Note: the PDK is modified. The flow below ran on ASAP7 with modified .lib files, in which the cells' delays, pin capacitances and power were randomly rescaled. The results are therefore not those of the original ASAP7. The other PDK files (.lef, .gds, wire RC) are unchanged.

**config.mk**
```make
export PLATFORM = asap7
export DESIGN_NAME = nubus_mem_master
export DESIGN_NICKNAME = d
export VERILOG_FILES = /design/src/rtl/nubus_mem_pkg.sv /design/src/rtl/nubus_wait_timer.sv /design/src/rtl/nubus_mem_master.sv
export SDC_FILE = /design/constraint.sdc
export NUM_CORES = 1
export LEC_CHECK = 0
export ABC_AREA = 1
export BC_NLDM_LIB_FILES = /design/modified/asap7sc7p5t_AO_RVT_FF_nldm_211120.lib /design/modified/asap7sc7p5t_INVBUF_RVT_FF_nldm_220122.lib /design/modified/asap7sc7p5t_OA_RVT_FF_nldm_211120.lib /design/modified/asap7sc7p5t_SIMPLE_RVT_FF_nldm_211120.lib /design/modified/asap7sc7p5t_SEQ_RVT_FF_nldm_220123.lib
export BUFFER_PORTS_ARGS = -buffer_cell BUFx4_ASAP7_75t_R
export CAP_MARGIN = 20
export CORE_ASPECT_RATIO = 0.5
export CORE_UTILIZATION = 45
export CORNER = BC
export CTS_CLUSTER_DIAMETER = 5
export DETAILED_ROUTE_END_ITERATION = 8
export GPL_TIMING_DRIVEN = 0
export PLACE_DENSITY = 0.76
export SYNTH_ARGS = -nofsm -noshare
export SYNTH_HDL_FRONTEND = slang
export SYNTH_SLANG_ARGS = --single-unit
```
**constraint.sdc**
```tcl
# times in ps, capacitances in fF
create_clock -name mem_clk -period 120 [get_ports mem_clk]
set_input_delay 6 -clock mem_clk [delete_from_list [all_inputs] [get_ports mem_clk]]
set_output_delay 6 -clock mem_clk [all_outputs]
set_load 1 [all_outputs]
```
**src/rtl/nubus_mem_pkg.sv**
```systemverilog
// Shared types and constants for the NuBus card memory master.
package nubus_mem_pkg;

  typedef enum logic [1:0] {
    IDLE = 2'd0,
    BUS  = 2'd1,
    RESP = 2'd2
  } state_t;

  localparam logic [3:0]  WSTRB_NONE      = 4'b0000;
  localparam logic [3:0]  WSTRB_ALL       = 4'b1111;
  localparam logic [31:0] ADDR_ALIGN_MASK = 32'hFFFF_FFFC;

endpackage

```
**src/rtl/nubus_wait_timer.sv**
```systemverilog
// Bounded wait counter for a bus cycle; expire flags the last allowed wait cycle.
module nubus_wait_timer #(
  parameter int unsigned TIMEOUT = 64,
  parameter int unsigned TO_W    = 8
) (
  input  logic mem_clk,
  input  logic mem_reset,
  input  logic clear,
  input  logic enable,
  output logic expire
);

  logic [TO_W-1:0] cnt;

  always_ff @(posedge mem_clk or posedge mem_reset) begin
    if (mem_reset)   cnt <= '0;
    else if (clear)  cnt <= '0;
    else if (enable) cnt <= cnt + TO_W'(1);
  end

  // expire is registered alongside cnt so it is high exactly when cnt == TIMEOUT-1
  if (TIMEOUT == 0) begin : g_off
    assign expire = 1'b0;
  end else begin : g_on
    localparam logic [TO_W-1:0] LAST = TO_W'(TIMEOUT - 1);

    always_ff @(posedge mem_clk or posedge mem_reset) begin
      if (mem_reset)   expire <= 1'b0;
      else if (clear)  expire <= (LAST == '0);
      else if (enable) expire <= ((cnt + TO_W'(1)) == LAST);
    end
  end

endmodule

```
**src/rtl/nubus_mem_master.sv**
```systemverilog
// Single-outstanding valid/ready memory bus initiator with timeout and
// backpressured response port.
module nubus_mem_master
  import nubus_mem_pkg::*;
#(
  parameter int unsigned TIMEOUT = 64,
  parameter int unsigned TO_W    = 8
) (
  input  logic        mem_clk,
  input  logic        mem_reset,
  input  logic        cmd_valid,
  output logic        cmd_ready,
  input  logic        cmd_write,
  input  logic [31:0] cmd_addr,
  input  logic [31:0] cmd_wdata,
  input  logic [3:0]  cmd_wstrb,
  output logic        rsp_valid,
  input  logic        rsp_ready,
  output logic [31:0] rsp_rdata,
  output logic        rsp_error,
  output logic        mem_valid,
  output logic [31:0] mem_addr,
  output logic [31:0] mem_wdata,
  output logic [3:0]  mem_wstrb,
  input  logic [31:0] mem_rdata,
  input  logic        mem_ready
);

  state_t      state, state_d;
  logic        is_write, is_write_d;
  logic        mem_valid_d;
  logic [31:0] mem_addr_d, mem_wdata_d;
  logic [3:0]  mem_wstrb_d;
  logic        rsp_valid_d, rsp_error_d;
  logic [31:0] rsp_rdata_d;
  logic        tmr_clear, tmr_enable, tmr_expire;

  assign cmd_ready = (state == IDLE);

  nubus_wait_timer #(
    .TIMEOUT(TIMEOUT),
    .TO_W   (TO_W)
  ) u_wait_timer (
    .mem_clk  (mem_clk),
    .mem_reset(mem_reset),
    .clear    (tmr_clear),
    .enable   (tmr_enable),
    .expire   (tmr_expire)
  );

  always_ff @(posedge mem_clk or posedge mem_reset) begin
    if (mem_reset) begin
      state     <= IDLE;
      is_write  <= 1'b0;
      mem_valid <= 1'b0;
      mem_addr  <= '0;
      mem_wdata <= '0;
      mem_wstrb <= WSTRB_NONE;
      rsp_valid <= 1'b0;
      rsp_error <= 1'b0;
      rsp_rdata <= '0;
    end else begin
      state     <= state_d;
      is_write  <= is_write_d;
      mem_valid <= mem_valid_d;
      mem_addr  <= mem_addr_d;
      mem_wdata <= mem_wdata_d;
      mem_wstrb <= mem_wstrb_d;
      rsp_valid <= rsp_valid_d;
      rsp_error <= rsp_error_d;
      rsp_rdata <= rsp_rdata_d;
    end
  end

  // Ready beats timeout in the same cycle; the timer only counts unacknowledged cycles.
  always_comb begin
    state_d     = state;
    is_write_d  = is_write;
    mem_valid_d = mem_valid;
    mem_addr_d  = mem_addr;
    mem_wdata_d = mem_wdata;
    mem_wstrb_d = mem_wstrb;
    rsp_valid_d = rsp_valid;
    rsp_error_d = rsp_error;
    rsp_rdata_d = rsp_rdata;
    tmr_clear   = 1'b0;
    tmr_enable  = 1'b0;

    case (state)
      IDLE: begin
        if (cmd_valid) begin
          mem_valid_d = 1'b1;
          mem_addr_d  = cmd_addr & ADDR_ALIGN_MASK;
          mem_wdata_d = cmd_wdata;
          mem_wstrb_d = cmd_write ? cmd_wstrb : WSTRB_NONE;
          is_write_d  = cmd_write;
          tmr_clear   = 1'b1;
          state_d     = BUS;
        end
      end
      BUS: begin
        if (mem_ready) begin
          mem_valid_d = 1'b0;
          rsp_rdata_d = is_write ? 32'h0 : mem_rdata;
          rsp_error_d = 1'b0;
          rsp_valid_d = 1'b1;
          state_d     = RESP;
        end else if (tmr_expire) begin
          mem_valid_d = 1'b0;
          rsp_rdata_d = 32'h0;
          rsp_error_d = 1'b1;
          rsp_valid_d = 1'b1;
          state_d     = RESP;
        end else begin
          tmr_enable = 1'b1;
        end
      end
      RESP: begin
        if (rsp_ready) begin
          rsp_valid_d = 1'b0;
          state_d     = IDLE;
        end
      end
      default: state_d = IDLE;
    endcase
  end

endmodule
```
**asap7_excerpts/config.mk**
```make
# From asap7/config.mk (excerpt)
# The design's config.mk overrides what is set with ?=.
export DONT_USE_CELLS          = *x1p*_ASAP7* *xp*_ASAP7*
export DONT_USE_CELLS          += SDF* ICG*
export IO_PLACER_H             ?= M4
export IO_PLACER_V             ?= M5
export MIN_ROUTING_LAYER       ?= M2
export MIN_CLK_ROUTING_LAYER   ?= M4
export MAX_ROUTING_LAYER       ?= M7
```
**asap7_excerpts/tech.lef**
```lef
# From asap7/lef/asap7_tech_1x_201209.lef (excerpt)
LAYER M1
  TYPE ROUTING ;
  DIRECTION VERTICAL ;
  PITCH 0.036 ;
  WIDTH 0.018 ;
END M1
LAYER M2
  TYPE ROUTING ;
  DIRECTION HORIZONTAL ;
  WIDTH 0.018 ;
  PITCH 0.045 0.036 ;
END M2
LAYER M3
  TYPE ROUTING ;
  DIRECTION VERTICAL ;
  PITCH 0.036 ;
  WIDTH 0.018 ;
END M3
LAYER M4
  TYPE ROUTING ;
  DIRECTION HORIZONTAL ;
  PITCH 0.048 ;
  WIDTH 0.024 ;
END M4
LAYER M5
  TYPE ROUTING ;
  DIRECTION VERTICAL ;
  PITCH 0.048 ;
  WIDTH 0.024 ;
END M5
LAYER M6
  TYPE ROUTING ;
  DIRECTION HORIZONTAL ;
  PITCH 0.064 ;
  WIDTH 0.032 ;
END M6
LAYER M7
  TYPE ROUTING ;
  DIRECTION VERTICAL ;
  PITCH 0.064 ;
  WIDTH 0.032 ;
  TYPE ROUTING ;
  DIRECTION VERTICAL ;
END M7
# From asap7/lef/asap7sc7p5t_28_R_1x_220121a.lef (excerpt)
SITE asap7sc7p5t
  CLASS CORE ;
  SIZE 0.054 BY 0.270 ;
END asap7sc7p5t
```
**asap7_excerpts/setRC.tcl**
```tcl
# From asap7/setRC.tcl (excerpt)
# Resistance in kohm and capacitance in fF, per um of wire. Final timing uses extracted values instead.
set_layer_rc -layer M2 -resistance 4.62311E-02 -capacitance 1.84542E-01
set_layer_rc -layer M3 -resistance 3.63251E-02 -capacitance 1.53955E-01
set_layer_rc -layer M4 -resistance 2.03083E-02 -capacitance 1.89434E-01
set_layer_rc -layer M5 -resistance 1.93005E-02 -capacitance 1.71593E-01
set_layer_rc -layer M6 -resistance 1.18619E-02 -capacitance 1.76146E-01
set_layer_rc -layer M7 -resistance 1.25311E-02 -capacitance 1.47030E-01
set_wire_rc -signal -resistance 3.23151E-02 -capacitance 1.73323E-01
set_wire_rc -clock -resistance 5.13971E-02 -capacitance 1.44549E-01
```
**asap7_excerpts/modified/cells.lib**
```liberty
/* modified .lib (not the original values) */
/* Excerpt of the modified library that the flow read. Cells: for some kinds of gate, the type with
   the most instances after synthesis of the first run. It also covers part of the worst setup path
   after layout of the first run. Delay tables are given for some arcs of that path, cut to the rows
   and columns near its slews and loads. The other tables are samples, cut to their first index
   points. Units and nominal conditions, the same in each file, are given once. Other cells,
   attributes and tables are omitted. */
/* /design/modified/asap7sc7p5t_AO_RVT_FF_nldm_211120.lib (modified) */
library (asap7sc7p5t_AO_RVT_FF_nldm_211120) {
  delay_model : table_lookup;
  capacitive_load_unit (1,ff);
  leakage_power_unit : "1pW";
  time_unit : "1ps";
  voltage_unit : "1V";
  input_threshold_pct_fall : 50;
  input_threshold_pct_rise : 50;
  nom_voltage : 0.77;
  output_threshold_pct_fall : 50;
  output_threshold_pct_rise : 50;
  slew_lower_threshold_pct_fall : 10;
  slew_lower_threshold_pct_rise : 10;
  slew_upper_threshold_pct_fall : 90;
  slew_upper_threshold_pct_rise : 90;
  lu_table_template (delay_template_7x7_x1) {
    variable_1 : input_net_transition;
    variable_2 : total_output_net_capacitance;
  }
  cell (AO21x1_ASAP7_75t_R) {
    area : 0.08748;
    leakage_power () {
      value : 59.871;
    }
    pin (Y) {
      direction : output;
      function : "(A1 * A2) + (B)";
      timing () {
        related_pin : "A2";
        timing_sense : positive_unate;
        timing_type : combinational;
        cell_rise (delay_template_7x7_x1) {
          index_1 ("10, 20");
          index_2 ("0.72, 1.44");
          values ( \
            "12.9466, 15.0779", \
            "14.9867, 17.1701" \
          );
        }
      }
    }
    pin (A1) {
      direction : input;
      capacitance : 0.75641;
      rise_capacitance : 0.75641;
      fall_capacitance : 0.746148;
    }
    pin (A2) {
      direction : input;
      capacitance : 0.773691;
      rise_capacitance : 0.773691;
      fall_capacitance : 0.773481;
    }
    pin (B) {
      direction : input;
      capacitance : 0.774045;
      rise_capacitance : 0.764718;
      fall_capacitance : 0.774045;
    }
  }
}
/* /design/modified/asap7sc7p5t_INVBUF_RVT_FF_nldm_220122.lib (modified) */
library (asap7sc7p5t_INVBUF_RVT_FF_nldm_211120) {
  lu_table_template (delay_template_7x7_x1) {
    variable_1 : input_net_transition;
    variable_2 : total_output_net_capacitance;
  }
  cell (BUFx2_ASAP7_75t_R) {
    area : 0.0729;
    leakage_power () {
      value : 59.1454;
    }
    pin (Y) {
      direction : output;
      function : "A";
    }
    pin (A) {
      direction : input;
      capacitance : 0.484715;
      rise_capacitance : 0.484715;
      fall_capacitance : 0.484433;
    }
  }
  cell (BUFx3_ASAP7_75t_R) {
    area : 0.08748;
    pin (Y) {
      direction : output;
      function : "A";
      timing () {
        related_pin : "A";
        timing_sense : positive_unate;
        timing_type : combinational;
        cell_rise (delay_template_7x7_x1) {
          index_1 ("5, 10, 20");
          index_2 ("2.88, 5.76, 11.52");
          values ( \
            "9.02408, 10.9946, 14.6086", \
            "10.0488, 12.0118, 15.6206", \
            "11.8966, 13.8682, 17.4478" \
          );
        }
        cell_fall (delay_template_7x7_x1) {
          index_1 ("5, 10, 20");
          index_2 ("1.44, 2.88, 5.76");
          values ( \
            "8.2792, 9.37428, 11.2214", \
            "9.37666, 10.4725, 12.3151", \
            "11.474, 12.5673, 14.4133" \
          );
        }
      }
    }
    pin (A) {
      direction : input;
      capacitance : 0.582551;
      rise_capacitance : 0.582427;
      fall_capacitance : 0.582551;
    }
  }
  cell (INVx1_ASAP7_75t_R) {
    area : 0.04374;
    leakage_power () {
      value : 24.4622;
    }
    pin (Y) {
      direction : output;
      function : "!A";
    }
    pin (A) {
      direction : input;
      capacitance : 0.854645;
      rise_capacitance : 0.854598;
      fall_capacitance : 0.854645;
    }
  }
  cell (INVx2_ASAP7_75t_R) {
    area : 0.05832;
    pin (Y) {
      direction : output;
      function : "!A";
      timing () {
        related_pin : "A";
        timing_sense : negative_unate;
        timing_type : combinational;
        cell_rise (delay_template_7x7_x1) {
          index_1 ("5, 10, 20");
          index_2 ("5.76, 11.52");
          values ( \
            "5.56587, 9.50602", \
            "6.41181, 10.3812", \
            "8.23623, 12.2038" \
          );
        }
      }
    }
    pin (A) {
      direction : input;
      capacitance : 1.65056;
      rise_capacitance : 1.64936;
      fall_capacitance : 1.65056;
    }
  }
}
/* /design/modified/asap7sc7p5t_OA_RVT_FF_nldm_211120.lib (modified) */
library (asap7sc7p5t_OA_RVT_FF_nldm_211120) {
  lu_table_template (delay_template_7x7_x1) {
    variable_1 : input_net_transition;
    variable_2 : total_output_net_capacitance;
  }
  cell (OAI21x1_ASAP7_75t_R) {
    area : 0.11664;
    leakage_power () {
      value : 70.5124;
    }
    pin (Y) {
      direction : output;
      function : "(!A1 * !A2) + (!B)";
      timing () {
        related_pin : "A1";
        timing_sense : negative_unate;
        timing_type : combinational;
        cell_rise (delay_template_7x7_x1) {
          index_1 ("5, 10, 20");
          index_2 ("0.72, 1.44, 2.88");
          values ( \
            "4.42198, 5.53322, 7.68326", \
            "5.29512, 6.38893, 8.54555", \
            "6.7523, 8.10521, 10.4153" \
          );
        }
      }
    }
    pin (A1) {
      direction : input;
      capacitance : 1.49944;
      rise_capacitance : 1.49944;
      fall_capacitance : 1.48215;
    }
    pin (A2) {
      direction : input;
      capacitance : 1.30549;
      rise_capacitance : 1.30391;
      fall_capacitance : 1.30549;
    }
    pin (B) {
      direction : input;
      capacitance : 1.66846;
      rise_capacitance : 1.66771;
      fall_capacitance : 1.66846;
    }
  }
}
/* /design/modified/asap7sc7p5t_SIMPLE_RVT_FF_nldm_211120.lib (modified) */
library (asap7sc7p5t_SIMPLE_RVT_FF_nldm_250407) {
  lu_table_template (delay_template_7x7) {
    variable_1 : input_net_transition;
    variable_2 : total_output_net_capacitance;
  }
  power_lut_template (power_template_7x7) {
    variable_1 : input_transition_time;
    variable_2 : total_output_net_capacitance;
  }
  cell (AND3x1_ASAP7_75t_R) {
    area : 0.08748;
    cell_leakage_power : 33.5308;
    leakage_power () {
      value : 33.5308;
    }
    pin (Y) {
      direction : output;
      function : "(A * B * C)";
      internal_power () {
        related_pin : "C";
        rise_power (power_template_7x7) {
          index_1 ("5, 10");
          index_2 ("0.72, 1.44, 2.88");
          values ( \
            "0.459899, 0.472388, 0.487459", \
            "0.446338, 0.458692, 0.47381" \
          );
        }
      }
    }
    pin (A) {
      direction : input;
      capacitance : 0.640256;
      rise_capacitance : 0.639374;
      fall_capacitance : 0.640256;
    }
    pin (B) {
      direction : input;
      capacitance : 0.600198;
      rise_capacitance : 0.600198;
      fall_capacitance : 0.58925;
    }
    pin (C) {
      direction : input;
      capacitance : 0.632509;
      rise_capacitance : 0.632509;
      fall_capacitance : 0.620808;
    }
  }
  cell (AND3x2_ASAP7_75t_R) {
    area : 0.10206;
    pin (Y) {
      direction : output;
      function : "(A * B * C)";
      timing () {
        related_pin : "A";
        timing_sense : positive_unate;
        timing_type : combinational;
        cell_fall (delay_template_7x7) {
          index_1 ("5, 10");
          index_2 ("2.88, 5.76, 11.52");
          values ( \
            "8.03962, 10.1331, 14.0404", \
            "9.00275, 11.101, 15.0133" \
          );
        }
      }
    }
    pin (A) {
      direction : input;
      capacitance : 0.641043;
      rise_capacitance : 0.6402;
      fall_capacitance : 0.641043;
    }
    pin (B) {
      direction : input;
      capacitance : 0.600088;
      rise_capacitance : 0.600088;
      fall_capacitance : 0.589323;
    }
    pin (C) {
      direction : input;
      capacitance : 0.632608;
      rise_capacitance : 0.632608;
      fall_capacitance : 0.621002;
    }
  }
  cell (NAND2x1_ASAP7_75t_R) {
    area : 0.08748;
    cell_leakage_power : 38.7021;
    leakage_power () {
      value : 38.7021;
    }
    pin (Y) {
      direction : output;
      function : "(!A) + (!B)";
      timing () {
        related_pin : "A";
        timing_sense : negative_unate;
        timing_type : combinational;
        cell_rise (delay_template_7x7) {
          index_1 ("5, 10");
          index_2 ("0.72, 1.44, 2.88");
          values ( \
            "5.04071, 6.34218, 8.87204", \
            "6.10609, 7.41533, 9.96242" \
          );
        }
      }
      internal_power () {
        related_pin : "B";
        rise_power (power_template_7x7) {
          index_1 ("5, 10");
          index_2 ("0.72, 1.44");
          values ( \
            "0.258992, 0.283162", \
            "0.236216, 0.257186" \
          );
        }
      }
    }
    pin (A) {
      direction : input;
      capacitance : 1.25162;
      rise_capacitance : 1.25162;
      fall_capacitance : 1.21256;
    }
    pin (B) {
      direction : input;
      capacitance : 1.25344;
      rise_capacitance : 1.25157;
      fall_capacitance : 1.25344;
    }
  }
  cell (NOR2x1_ASAP7_75t_R) {
    area : 0.08748;
    cell_leakage_power : 19.2666;
    leakage_power () {
      value : 19.2666;
    }
    pin (Y) {
      direction : output;
      function : "(!A * !B)";
      timing () {
        related_pin : "A";
        timing_sense : negative_unate;
        timing_type : combinational;
        cell_rise (delay_template_7x7) {
          index_1 ("5, 10");
          index_2 ("0.72, 1.44");
          values ( \
            "6.58985, 8.42458", \
            "7.77353, 9.66682" \
          );
        }
      }
    }
    pin (A) {
      direction : input;
      capacitance : 1.32912;
      rise_capacitance : 1.28436;
      fall_capacitance : 1.32912;
    }
    pin (B) {
      direction : input;
      capacitance : 1.34711;
      rise_capacitance : 1.34711;
      fall_capacitance : 1.34472;
    }
  }
  cell (OR3x1_ASAP7_75t_R) {
    area : 0.08748;
    cell_leakage_power : 46.5963;
    leakage_power () {
      value : 46.5963;
    }
    pin (Y) {
      direction : output;
      function : "(A) + (B) + (C)";
      timing () {
        related_pin : "A";
        timing_sense : positive_unate;
        timing_type : combinational;
        cell_rise (delay_template_7x7) {
          index_1 ("5, 10");
          index_2 ("0.72, 1.44, 2.88");
          values ( \
            "5.89146, 7.119, 9.41982", \
            "6.7214, 7.95049, 10.2557" \
          );
        }
      }
    }
    pin (A) {
      direction : input;
      capacitance : 0.542567;
      rise_capacitance : 0.542567;
      fall_capacitance : 0.541548;
    }
    pin (B) {
      direction : input;
      capacitance : 0.508945;
      rise_capacitance : 0.499212;
      fall_capacitance : 0.508945;
    }
    pin (C) {
      direction : input;
      capacitance : 0.536402;
      rise_capacitance : 0.525525;
      fall_capacitance : 0.536402;
    }
  }
  cell (TIEHIx1_ASAP7_75t_R) {
    area : 0.04374;
    cell_leakage_power : 0.622689;
    leakage_power () {
      value : 0.622689;
    }
    pin (H) {
      direction : output;
      function : "1";
    }
  }
  cell (XOR2x2_ASAP7_75t_R) {
    area : 0.16038;
    cell_leakage_power : 111.981;
    leakage_power () {
      value : 111.981;
    }
    pin (Y) {
      direction : output;
      function : "(A * !B) + (!A * B)";
      timing () {
        related_pin : "A";
        timing_sense : non_unate;
        timing_type : combinational;
        cell_rise (delay_template_7x7) {
          index_1 ("5, 10, 20");
          index_2 ("1.44, 2.88");
          values ( \
            "13.6131, 15.1367", \
            "14.4778, 16.0038", \
            "15.9817, 17.509" \
          );
        }
      }
    }
    pin (A) {
      direction : input;
      capacitance : 1.05558;
      rise_capacitance : 0.973842;
      fall_capacitance : 1.05558;
    }
    pin (B) {
      direction : input;
      capacitance : 1.14664;
      rise_capacitance : 1.14664;
      fall_capacitance : 1.13971;
    }
  }
}
/* /design/modified/asap7sc7p5t_SEQ_RVT_FF_nldm_220123.lib (modified) */
library (asap7sc7p5t_SEQ_RVT_FF_nldm_220123) {
  lu_table_template (delay_template_7x7) {
    variable_1 : input_net_transition;
    variable_2 : total_output_net_capacitance;
  }
  power_lut_template (passive_power_template_7x1) {
    variable_1 : input_transition_time;
  }
  cell (DFFASRHQNx1_ASAP7_75t_R) {
    area : 0.37908;
    leakage_power () {
      value : 156.35;
    }
    pin (QN) {
      direction : output;
      function : "IQN";
      timing () {
        related_pin : "CLK";
        timing_sense : non_unate;
        timing_type : rising_edge;
        cell_fall (delay_template_7x7) {
          index_1 ("5, 10, 20");
          index_2 ("1.44, 2.88");
          values ( \
            "33.1614, 38.3404", \
            "34.4219, 39.6015", \
            "36.7146, 41.9013" \
          );
        }
      }
    }
    pin (CLK) {
      direction : input;
      capacitance : 0.56353;
      rise_capacitance : 0.56353;
      fall_capacitance : 0.563313;
      internal_power () {
        when : "(!D * !RESETN * !SETN * !QN)";
        rise_power (passive_power_template_7x1) {
          index_1 ("5, 10, 20");
          values ( \
            "0.48168, 0.47471, 0.46796" \
          );
        }
      }
    }
    pin (D) {
      direction : input;
      capacitance : 0.69824;
      rise_capacitance : 0.69824;
      fall_capacitance : 0.694972;
    }
    pin (RESETN) {
      direction : input;
      capacitance : 0.899258;
      rise_capacitance : 0.899258;
      fall_capacitance : 0.896339;
    }
    pin (SETN) {
      direction : input;
      capacitance : 1.3042;
      rise_capacitance : 1.30156;
      fall_capacitance : 1.3042;
    }
    ff (IQN,IQNN) {
      clear : "!SETN";
      clocked_on : "CLK";
      next_state : "!D";
      preset : "!RESETN";
    }
  }
}
```
The following results are with the modified .lib, not the original.
======== Use of the excerpt's cells after synthesis of the first run ========
instances and area
  cell type         count  area (µm²)
  INVx1             123    5.380
  DFFASRHQNx1       113    42.836
  NAND2x1           75     6.561
  AND3x1            71     6.211
  AO21x1            71     6.211
  OAI21x1           42     4.899
  BUFx2             26     1.895
  BUFx3             7      0.612
  XOR2x2            2      0.321
  INVx2             2      0.117
  NOR2x1            1      0.087
  OR3x1             1      0.087
  TIEHIx1           1      0.044
  other types (10)  22     2.318
  total             557    77.580

======== Slew, load and delay along the final worst setup path of the first run ========
With extracted wires. A load is pins plus wire; the timer also models wire resistance, so a delay can differ from the table's value at that load.
start of the path
  path kind ............................... reg2reg
  launch clock arrival .................... 36.7 ps
arcs
  cell type    pins     edges       wire delay to the input (ps)  input transition (ps)  fanout  load capacitance (fF)  arc delay (ps)  output arrival (ps)
  DFFASRHQNx1  CLK->QN  rise->fall  0.0                           7.6                    2       2.27                   36.6            73.4
  BUFx3        A->Y     fall->fall  0.3                           20.0                   2       1.40                   11.4            85.1
  BUFx3        A->Y     fall->fall  0.1                           4.2                    3       3.04                   9.2             94.5
  AND3x2       A->Y     fall->fall  0.2                           5.8                    4       6.20                   10.2            104.8
  INVx2        A->Y     fall->rise  0.8                           11.3                   5       5.88                   5.9             111.5
  BUFx3        A->Y     rise->rise  1.3                           11.8                   10      9.45                   14.0            126.8
  AO21x1       A2->Y    rise->rise  1.7                           16.7                   1       1.20                   15.7            144.2
at the end point
  arrival ................................. 144.3 ps
  required time ........................... 145.0 ps
  setup slack ............................. 0.7 ps

The following results are with the modified .lib, not the original.
==> summary.txt, run 1 <==
Pwr
  • Switch share: between 20% and 30%
  • Reg power frac: between 30% and 40%
  • P_sw: about 3100 uW
  • Worst ir drop on vdd: ~24 mV
  • LEAKAGE: 0.0480 uW
  • Int Power: 7260 uW
  • Clock share of power: a little under a fifth
  • Power density over the cells: between 70,000 and 80,000 nW/um2
  • Comb pwr share: 46.4%

Timing
  • Slew margin rel.: roughly two thirds
  • Hold slack: about 0.8 ps
  • Final slew viol count: 0
  • RSZ-0062 raised after global routing: true
  • Clk_skew: between 3 and 4 ps
  • Final hold violation count: 0
  • Final setup viols: 0
  • Worst-Margin Slew: ~110 ps
  • Fin crit period: 119 ps
  • Period utilisation layout: a little under 100%
  • Fmax: approximately 8.4 GHz

Synthesis
  • Netlist Area Pre-Place: ~78 um2
  • Top area cells in the synthesized netlist: DFFASRHQNx1, NAND2x1, AND3x1
  • Top-area cell type share of the netlist area: 55.2%
  • Library cells used by synthesis: 23
  • Synth Warn #: 1
  • Syn Area/Cell: about 0.14 um2
  • Largest area contributor in the netlist: DFFASRHQNx1
  • Gate Count Post-Synth: between 500 and 600
  • Synth Register Bits: between 100 and 150
  • Seq/Total Area, Yosys: 55.2%

Critical path
  • R2r setup slk: between 0.6 and 0.7 ps
  • CP Data Arrival Time: 144 ps
  • Crit Path Class: reg -> reg
  • CP max FO: 10
  • Critical path launch point type: flip-flop
  • Critical Path RT: about 140 ps
  • Type of destination of the critical path: flip-flop

Clock network
  • Clock buffer depth: 2
  • CTS tree: built
  • # clock sinks: roughly 110
  • Root Driver: BUFx4
  • Skew-Pair Late Insertion Delay: ~38 ps
  • Clock slew at reported path FFs: 10 ps
  • H-tree depth reported by CTS: 4
  • Num CTS Buffers: 17

Final layout
  • Fillers: slightly below 800
  • Design area: ~130 um2
  • Antenna diodes: 0
  • Most frequent cells in the layout: BUFx2, BUFx4, INVx1
  • Area Growth Syn to Fin: 67.8%
  • Nets: roughly 1,300
  • Reg area: around 43 um2
  • Area of the multi-input gates: between 20 and 30 um2
  • Most common library cell in the layout ignoring fill and taps: BUFx2
  • Layout cell share with drive strength beyond 1: approximately 47%

Global route
  • Pin count of the biggest net entering global routing: 69
  • First-pass GRT wire length: about 3300 um
  • M2 GRT Util: a little over a fifth
  • M3 Track Usage GR: about a quarter
  • Gr usage total: between 10% and 20%
  • Gr ovfl total: 0
  • GRT Max-Usage Layer: M3
  • Vias in the first global route: between 6,000 and 7,000
  • GR Layer Usage M4: approximately 4%

Routing
  • DR WL/cell: 1.76 um
  • Final ANT Viol Nets: 0
  • Vias per inst: between 6 and 7
  • Routed Wire Length: 2160 um
  • WL M3: 1120 um
  • Wl on M2: around 720 um
  • Drt first pass iters: 4
  • Wire length on M4: slightly above 200 um
  • Initial DRC Count: 128
  • DRC viols: 0
  • Routed vias: between 7,000 and 8,000

Place
  • Dpl cell area: about 110 um2
  • IO buf count: between 200 and 250
  • Gpl congestion: 0.561
  • HPWL after detailed placement: about 1400 um

Outcome
  • Status: finished clean

Run
  • Number of max-cap violations: 0

Die
  • Die ar.: between 200 and 250 um2
  • Die Wd: roughly 20 um
  • # rows: 34
  • Core area: 170 um2
  • Initial Util: between 40% and 50%
  • I/O pins: 210
  • Die H: around 11 um

Min path
  • Worst hold-check path type: in -> reg
cells by family (layout without fill, tap and decap cells):
kind of cell              after synthesis  after routing  share of synthesized area (%)
buffers and inverters                 160            650                           10.5
DFF                                   113            113                           55.2
other                                   2            115                          0.113
AOI/OAI and AO/OA                     122            122                           15.8
and+or+nand+nor                       158            158                           17.9
xor gates and xnor gates                2              2                          0.413
through the flow:
| stage | total power (uW) | util (%) | cells | setup TNS [ps] | worst slack, ps |
|---|---|---|---|---|---|
| after floorplan | 6140 | - | 670 | 0 | 2.93 |
| after global placement | 7890 | 62.0 | 943 | -59.7 | -6.32 |
| after detailed placement | 7920 | 62.2 | 944 | -63.0 | -6.62 |
| after CTS | 10200 | 73.9 | 1174 | -39.5 | -2.61 |
| after global routing | 10600 | 76.6 | 1228 | -32.9 | -2.53 |
| final | 10300 | 76.6 | 1228 | 0 | 0.653 |
power by group through the flow:
stage	combinational (uW)	sequential [uW]	clock [uW]
3_3_place_gp	4280	3610	0
6_report	4790	3580	1960
3_5_place_dp	4310	3610	0
5_1_grt	4950	3600	2010
2_1_floorplan	2550	3590	0
4_1_cts	4620	3570	1960
cell usage after synthesis (all sizes together):
| cell type | instances |
|---|---|
| AND2 | 8 |
| OA211 | 1 |
| INV | 127 |
| BUF | 33 |
| DFFASRHQN | 113 |
| TIELO | 1 |
| AND3 | 71 |
| OA21 | 1 |
| TIEHI | 1 |
| NOR2 | 1 |
| AO21 | 72 |
| AND4 | 1 |
| OAI22 | 2 |
| OAI21 | 42 |
| OR3 | 1 |
| XOR2 | 2 |
| AO22 | 4 |
| NAND2 | 76 |
critical path: stages, from the launching register on:
cell and delay [ps]:
DFFASRHQNx1 37, BUFx3 11, BUFx3 9, AND3x2 10, INVx2 6, BUFx3 14, AO21x1 16
state kept, by name, summed over array words and instances, names as in the netlist:
register	cells
u_wait_timer.cnt	8
mem_addr	30
rsp_rdata	32
mem_wdata	32
state	2
mem_wstrb	4
is_write	1
mem_valid	1
u_wait_timer.expire	1
rsp_valid	1
rsp_error	1
cell type report:
class	count	share of cell area, %
Timing Repair Buffer	459	30.6
Tap cell	68	1.52
Clock buffer	19	3.10
Multi-Input combinational cell	282	20.5
Timing Repair inverter	1	0.0448
Tie cell	115	3.86
Clock inverter	13	0.840
Inverter	127	4.38
Buffer	31	2.27
Sequential cell	113	32.9
worst paths after layout:
path	start	end	depth (start not counted)
setup / recovery	state[1]	mem_addr[22]	6
hold / removal	mem_rdata[26]	rsp_rdata[26]	6
setup reg to reg	state[1]	mem_addr[22]	6
hold reg to reg	rsp_rdata[21]	rsp_rdata[21]	3
max in group asynchronous	mem_reset	mem_wdata[31]	5
min in group asynchronous	mem_reset	mem_addr[16]	4
layer usage:
layer  part of all wire [%]  vias to the layer above
M5                      5.5                        0
M3                       52                      544
M6                        0                        0
M1                        -                     2788
M7                        0                        -
M4                      9.5                      152
M2                       33                     3892
what timing repair did:
action                     4_1_cts  5_1_grt
hold endpoints to repair       154       73
cloned                           0        1
pin swaps                        0        2
hold buffers                   196       49
setup buffers                    3        5
resized for setup                9       22
setup endpoints to repair       15      105
(Power assumes the default switching activity.)
==> inputs of run 2 (changes only) <==
--- a/config.mk
+++ b/config.mk
@@ -6,6 +6,7 @@
 export NUM_CORES = 1
 export LEC_CHECK = 0
 export ABC_AREA = 1
+export ABC_CLOCK_PERIOD_IN_PS = 120
 export BC_NLDM_LIB_FILES = /design/modified/asap7sc7p5t_AO_RVT_FF_nldm_211120.lib /design/modified/asap7sc7p5t_INVBUF_RVT_FF_nldm_220122.lib /design/modified/asap7sc7p5t_OA_RVT_FF_nldm_211120.lib /design/modified/asap7sc7p5t_SIMPLE_RVT_FF_nldm_211120.lib /design/modified/asap7sc7p5t_SEQ_RVT_FF_nldm_220123.lib
 export BUFFER_PORTS_ARGS = -buffer_cell BUFx4_ASAP7_75t_R
 export CAP_MARGIN = 20
==> constraint.sdc (replaced) <==
# times in ps, capacitances in fF
create_clock -name mem_clk -period 120 [get_ports mem_clk]
set_input_delay 12 -clock mem_clk [delete_from_list [all_inputs] [get_ports mem_clk]]
set_output_delay 12 -clock mem_clk [all_outputs]
set_load 1 [all_outputs]
The following results are with the modified .lib, not the original.
==> summary.txt, run 2 (same netlist as run 1, synthesis figures left out) <==
Die
  • Die Wd: 20.6 um (unchanged)
  • Initial Util: 45.6% (unchanged)
  • Die ar.: 232 um2 (unchanged)
  • Core area: 170 um2 (unchanged)
  • I/O pins: 210 (unchanged)
  • # rows: 34 (unchanged)
  • Die H: 11.3 um (unchanged)

Final layout
  • Largest registers: mem_wdata: 32 flops, rsp_rdata: 32 flops, mem_addr: 30 flops (unchanged)
  • Antenna diodes: 0 (unchanged)
  • Nets: 1,182 (was 1,253)
  • Area Growth Syn to Fin: 60.7% (was 67.8%)
  • Most common library cell in the layout ignoring fill and taps: BUFx4 (was BUFx2)
  • Fillers: 822 (was 773)
  • Design area: 125 um2 (was 130 um2)
  • Most frequent cells in the layout: BUFx4, BUFx2, INVx1 (was BUFx2, BUFx4, INVx1)
  • Final non-filler cell total: 1,157 (was 1,228)
  • Layout cell share with drive strength beyond 1: 43.4% (was 47.2%)

Run
  • Number of max-cap violations: 0 (unchanged)

Routing
  • Final ANT Viol Nets: 0 (unchanged)
  • Routed Wire Length: 2000 um (was 2160 um)
  • Drt first pass iters: 4 (unchanged)
  • Vias per inst: 5.96 (was 6.01)
  • DRC viols: 0 (unchanged)
  • DR WL/cell: 1.73 um (was 1.76 um)
  • Routed vias: 6,895 (was 7,376)
  • Initial DRC Count: 104 (was 128)

Clock network
  • CTS tree: built (unchanged)
  • Clock buffer depth: 2 (unchanged)
  • Num CTS Buffers: 17 (unchanged)
  • Skew-Pair Late Insertion Delay: 38 ps (about the same)
  • # clock sinks: 113 (unchanged)
  • H-tree depth reported by CTS: 4 (unchanged)
  • Clock slew at reported path FFs: 10 ps (about the same)
  • Root Driver: BUFx4 (unchanged)

Outcome
  • Status: finished with violations (was finished clean)
  • Failing checks: hold timing

Critical path
  • CP Data Arrival Time: 143 ps (was 144 ps)
  • Critical Path RT: 145 ps (about the same)
  • Critical path launch point type: flip-flop (unchanged)
  • Crit Path Class: reg -> reg (unchanged)
  • Type of destination of the critical path: flip-flop (unchanged)
  • CP max FO: 10 (unchanged)

Pwr
  • Pwr Total: 10,100 uW (was 10,300 uW)
  • Power density over the cells: 81,000 nW/um2 (was 79,300 nW/um2)
  • LEAKAGE: 0.0450 uW (was 0.0480 uW)
  • Worst ir drop on vdd: 24.4 mV (about the same)

Place
  • Gpl congestion: 0.561 (unchanged)
  • HPWL after detailed placement: 1360 um (unchanged)
  • Dpl cell area: 106 um2 (unchanged)
  • IO buf count: 205 (unchanged)
  • Minimum setup slack after placement: -6.62 ps (unchanged)
  • Placed Cells: 944 (unchanged)

Timing
  • Worst-Margin Slew: 113 ps (was 111 ps)
  • Final hold violation count: 1 (was 0)
  • Hold slack: -0.466 ps (was 0.787 ps)
  • RSZ-0062 raised after global routing: true (unchanged)
  • Fmax: 8.49 GHz (was 8.38 GHz)
  • Fin crit period: 118 ps (was 119 ps)
  • Final slew viol count: 0 (unchanged)
  • Clk_skew: 2.95 ps (was 3.31 ps)
  • Slew margin rel.: 64.7% (was 65.3%)
  • Final worst setup slack: 2.18 ps (was 0.653 ps)
  • Final setup viols: 0 (unchanged)
  • Period utilisation layout: 98.2% (was 99.5%)

Global route
  • Gr ovfl total: 0 (unchanged)
  • First-pass GRT wire length: 3180 um (was 3280 um)
  • Gr usage total: 10.6% (was 11.0%)
  • Vias in the first global route: 6,825 (was 6,982)
  • Pin count of the biggest net entering global routing: 69 (unchanged)

Min path
  • Worst hold-check path type: in -> reg (unchanged)
-- run 2: area by class of cell --
| cell class | instances | area (um2) | share of cell area, % |
|---|---|---|---|
| timing repair buffer | 389 | 34.7 | 27.8 |
| clock buffer | 19 | 4.04 | 3.24 |
| clock inverter | 13 | 1.09 | 0.877 |
| tap | 68 | 1.98 | 1.59 |
| sequential | 113 | 42.8 | 34.4 |
| inverter | 127 | 5.70 | 4.57 |
| multi-input combinational | 282 | 26.6 | 21.3 |
| buffer | 31 | 2.74 | 2.20 |
| tie | 115 | 5.03 | 4.03 |
-- run 2: final timing paths --
kind	startpoint	to	slack, ps	cells past startpoint
worst max-delay path	state[1]	mem_addr[14]	2	5
worst min-delay path	mem_rdata[25]	rsp_rdata[25]	-0.5	5
worst max register to register	state[1]	mem_addr[14]	2	5
worst min register to register	rsp_rdata[14]	rsp_rdata[14]	34	3
max in group asynchronous	mem_reset	mem_wdata[25]	45	5
min in group asynchronous	mem_reset	mem_addr[15]	7	4
-- run 2: worst max-delay path, cell delays in order, from the launching register on --
cell,delay (ps)
DFFASRHQNx1,37
BUFx3,13
AND3x1,11
INVx2,8
BUFx2,18
AO21x1,16
-- run 2: stage by stage --
stage	util [%]	TNS, ps
floorplan	-	0
global route	73.3	-0.807
CTS	72.6	-3.26
global placement	62.0	-59.7
detailed placement	62.2	-63.0
finish	73.3	0
-- run 2: metal layers --
| layer | global-route usage (%) | routed length, um |
|---|---|---|
| M4 | 4.07 | 201 |
| M3 | 22.9 | 1010 |
| M6 | 0 | 0 |
| M5 | 3.57 | 111 |
| M2 | 21.3 | 673 |
| M7 | 0 | 0 |
-- run 2: what timing repair did --
item / in CTS / in global routing
pin swaps: 0 / 2
endpoints found under the setup margin: 15 / 40
hold buffers: 169 / 8
endpoints found under the hold margin: 151 / 8
setup buffers: 2 / 4
resized for setup: 6 / 13
-- run 2: where the power goes --
part / internal [uW] / switching [uW] / leakage (uW)
logic: 2580 / 1990 / 0.0314
clock network: 1210 / 736 / 0.00325
registers: 3320 / 252 / 0.0103
total: 7120 / 2980 / 0.0450
==> inputs of run 3 (changes only) <==
--- a/config.mk
+++ b/config.mk
@@ -5,7 +5,6 @@
 export SDC_FILE = /design/constraint.sdc
 export NUM_CORES = 1
 export LEC_CHECK = 0
-export ABC_AREA = 1
 export ABC_CLOCK_PERIOD_IN_PS = 120
 export BC_NLDM_LIB_FILES = /design/modified/asap7sc7p5t_AO_RVT_FF_nldm_211120.lib /design/modified/asap7sc7p5t_INVBUF_RVT_FF_nldm_220122.lib /design/modified/asap7sc7p5t_OA_RVT_FF_nldm_211120.lib /design/modified/asap7sc7p5t_SIMPLE_RVT_FF_nldm_211120.lib /design/modified/asap7sc7p5t_SEQ_RVT_FF_nldm_220123.lib
 export BUFFER_PORTS_ARGS = -buffer_cell BUFx4_ASAP7_75t_R
The following results are with the modified .lib, not the original.
==> summary.txt, run 3 <==
Timing
  • Clk_skew: 2.79 ps (was 2.95 ps)
  • Final hold violation count: 0 (was 1)
  • Worst-Margin Slew: 120 ps (was 113 ps)
  • RSZ-0062 raised after global routing: true (unchanged)
  • Setup TNS: 0 ps (unchanged)
  • Period utilisation layout: 98.3% (was 98.2%)
  • Final setup viols: 0 (unchanged)
  • Final slew viol count: 0 (unchanged)
  • Fin crit period: 118 ps (about the same)
  • Slew margin rel.: 62.6% (was 64.7%)
  • Fmax: 8.48 GHz (was 8.49 GHz)

Synthesis
  • Seq/Total Area, Yosys: 57.5% (was 55.2%)
  • Synth Warn #: 1 (unchanged)
  • Gate Count Post-Synth: 506 (was 557)
  • Netlist Area Pre-Place: 74.5 um2 (was 77.6 um2)
  • Share of flip-flops with an asynchronous set or reset: 100% (unchanged)
  • Top-area cell type share of the netlist area: 57.5% (was 55.2%)
  • Synth Register Bits: 113 (unchanged)
  • Top-count cell post-synth: DFFASRHQNx1 (was INVx1)
  • Largest area contributor in the netlist: DFFASRHQNx1 (unchanged)
  • Syn Area/Cell: 0.147 um2 (was 0.139 um2)
  • Top cell types by occurrence after synthesis: DFFASRHQNx1, INVx1, OA21x2, OR2x2, AND3x1 (was INVx1, DFFASRHQNx1, NAND2x1)
  • Main flop type after synthesis: DFFASRHQNx1 (unchanged)
  • Library cells used by synthesis: 29 (was 23)
  • Top area cells in the synthesized netlist: DFFASRHQNx1, OA21x2, OR2x2 (was DFFASRHQNx1, NAND2x1, AND3x1)

Critical path
  • CP startpoint: u_wait_timer.cnt[0] (was state[1])
  • CP Data Arrival Time: 143 ps (about the same)
  • CP max FO: 5 (was 10)
  • Critical Path Slowest Stage Cell: DFFASRHQNx1 (unchanged)
  • Reg-to-reg startpoint: u_wait_timer.cnt[0] (was state[1])
  • Max incr delay on CP: 30 ps (was 37 ps)
  • Critical path launch point type: flip-flop (unchanged)
  • Crit Path Class: reg -> reg (unchanged)
  • Type of destination of the critical path: flip-flop (unchanged)
  • Critical Path RT: 145 ps (about the same)
  • Crit-path cells: BUFx3 -> OR2x2 -> OR5x1 -> BUFx2 -> XOR2x2 -> AND2x2 (was BUFx3 -> AND3x1 -> INVx2 -> BUFx2 -> AO21x1)

Pwr
  • Switch share: 25.1% (was 29.5%)
  • Pwr Total: 10,000 uW (was 10,100 uW)
  • P_sw: 2520 uW (was 2980 uW)
  • Worst ir drop on vdd: 21.7 mV (was 24.4 mV)
  • LEAKAGE: 0.0499 uW (was 0.0450 uW)
  • Comb pwr share: 45.8% (was 45.3%)
  • Reg power frac: 35.6% (was 35.4%)
  • Power density over the cells: 81,200 nW/um2 (was 81,000 nW/um2)
  • Clock share of power: 18.6% (was 19.3%)
  • Int Power: 7500 uW (was 7120 uW)

Clock network
  • Skew-Pair Late Insertion Delay: 38 ps (about the same)
  • Clock slew at reported path FFs: 7 ps (was 10 ps)
  • Root Driver: BUFx4 (unchanged)
  • CTS tree: built (unchanged)
  • H-tree depth reported by CTS: 4 (unchanged)
  • Clock buffer depth: 2 (unchanged)
  • Num CTS Buffers: 17 (unchanged)
  • # clock sinks: 113 (unchanged)

Final layout
  • Final non-filler cell total: 1,133 (was 1,157)
  • Antenna diodes: 0 (unchanged)
  • Most common library cell in the layout ignoring fill and taps: BUFx2 (was BUFx4)
  • Reg area: 42.8 um2 (unchanged)
  • Largest registers: mem_wdata: 32 flops, rsp_rdata: 32 flops, mem_addr: 30 flops (unchanged)
  • Final Util: 76.3% (was 73.3%)
  • Fillers: 779 (was 822)
  • Area Growth Syn to Fin: 65.6% (was 60.7%)
  • Layout cell share with drive strength beyond 1: 61.5% (was 43.4%)
  • Nets: 1,161 (was 1,182)
  • Most frequent cells in the layout: BUFx2, BUFx4, DFFASRHQNx1, TIEHIx1, INVx1 (was BUFx4, BUFx2, INVx1)
  • Area of the multi-input gates: 24.2 um2 (was 26.6 um2)

Outcome
  • Status: finished clean (was finished with violations)

Place
  • Placed Cells: 891 (was 944)
  • HPWL after detailed placement: 1290 um (was 1360 um)
  • Gpl congestion: 0.568 (was 0.561)
  • IO buf count: 205 (unchanged)

Die
  • Die Wd: 20.2 um (was 20.6 um)
  • # rows: 33 (was 34)
  • Die ar.: 224 um2 (was 232 um2)
  • Initial Util: 46.1% (was 45.6%)
  • I/O pins: 210 (unchanged)
  • Die H: 11.1 um (was 11.3 um)
  • Core area: 162 um2 (was 170 um2)

Global route
  • GR Layer Usage M4: 4.30% (was 4.07%)
  • GRT Max-Usage Layer: M3 (unchanged)
  • Gr usage total: 10.7% (was 10.6%)
  • M3 Track Usage GR: 22.5% (was 22.9%)
  • First-pass GRT wire length: 3070 um (was 3180 um)
  • M2 GRT Util: 21.3% (about the same)
  • Gr ovfl total: 0 (unchanged)
  • Pin count of the biggest net entering global routing: 60 (was 69)
  • Vias in the first global route: 6,517 (was 6,825)

Min path
  • Worst hold-check path type: in -> reg (unchanged)
  • Hold path start: cmd_wdata[30] (was mem_rdata[25])

Routing
  • Drt first pass iters: 3 (was 4)
  • Routed vias: 6,665 (was 6,895)
  • DR WL/cell: 1.73 um (about the same)
  • Final ANT Viol Nets: 0 (unchanged)
  • Routed Wire Length: 1970 um (was 2000 um)
  • DRC viols: 0 (unchanged)
  • Vias per inst: 5.88 (was 5.96)
  • Initial DRC Count: 89 (was 104)

Run
  • Number of max-cap violations: 0 (unchanged)
[run 3: changes by cell type after synthesis, sizes merged, moves of 19 or more]
| cell | change |
|---|---|
| AND3 | -31 |
| OAI21 | -35 |
| AO21 | -32 |
| OR2 | +66 |
| OA21 | +65 |
| INV | -19 |
| NAND2 | -70 |
[run 3: cell families after synthesis]
group           count (synthesis)  share of synthesized area, %
flops                         113                          57.5
buf+inv                       141                          10.3
other cells                     2                         0.117
simple gates                  129                          15.3
xor+xnor                        2                         0.430
compound gates                119                          16.4
[run 3: layout make-up]
cell class	instances	area share, %
plain buffers	33	2.50
clock buffers	21	3.41
clock inverters	10	0.532
inverters	108	3.87
repair buffers	417	29.7
multi-input cells	250	19.6
tie cells	115	4.08
well taps	66	1.56
flip-flops and latches	113	34.7
[run 3: power by group through the flow]
stage               sequential, uW  combinational [uW]  clock [uW]
floorplan                     3570                2620           0
global placement              3590                4230           0
detailed placement            3590                4260           0
CTS                           3570                4500        1870
global route                  3590                4750        1920
finish                        3560                4590        1870
[run 3: per-stage QoR]
step / setup WS, ps / hold WS (ps) / area (um2)
floorplan: 6.53 / 12.5 / 79.5
global placement: -5.72 / 23.6 / 102
detailed placement: -5.40 / 23.7 / 103
CTS: 0.0913 / -1.70 / 121
global route: -0.0145 / 0.0772 / 123
finish: 2.05 / 0.0964 / 123
[run 3: worst paths after layout]
check | to | slack, ps | cells after the start
min in group asynchronous | rsp_rdata[16] | 3 | 3
hold / removal | mem_wdata[30] | 0.1 | 4
hold reg to reg | rsp_valid | 32 | 1
max in group asynchronous | mem_addr[15] | 54 | 4
setup / recovery | u_wait_timer.cnt[2] | 2 | 6
setup reg to reg | u_wait_timer.cnt[2] | 2 | 6
[run 3: timing repair]
action	in CTS	in global routing
setup endpoints to repair	59	40
setup buffers	0	5
pin swaps	0	0
hold buffers	185	21
gates resized for setup	7	6
hold endpoints to repair	104	21
[run 3: worst max-delay path, delay by kind of cell (launching register included)]
family | cells | cell delay [ps]
buf+inv | 2 | 25
xor+xnor | 1 | 14
flops | 1 | 30
simple gates | 3 | 36
[run 3: layer usage]
| metal | up-vias | routed length [um] | part of all wire, % |
|---|---|---|---|
| M1 | 2552 | - | - |
| M2 | 3551 | 671 | 34 |
| M3 | 416 | 991 | 50 |
| M4 | 146 | 185 | 9.4 |
| M5 | 0 | 117 | 6.0 |
| M6 | 0 | 0 | 0 |
| M7 | - | 0 | 0 |
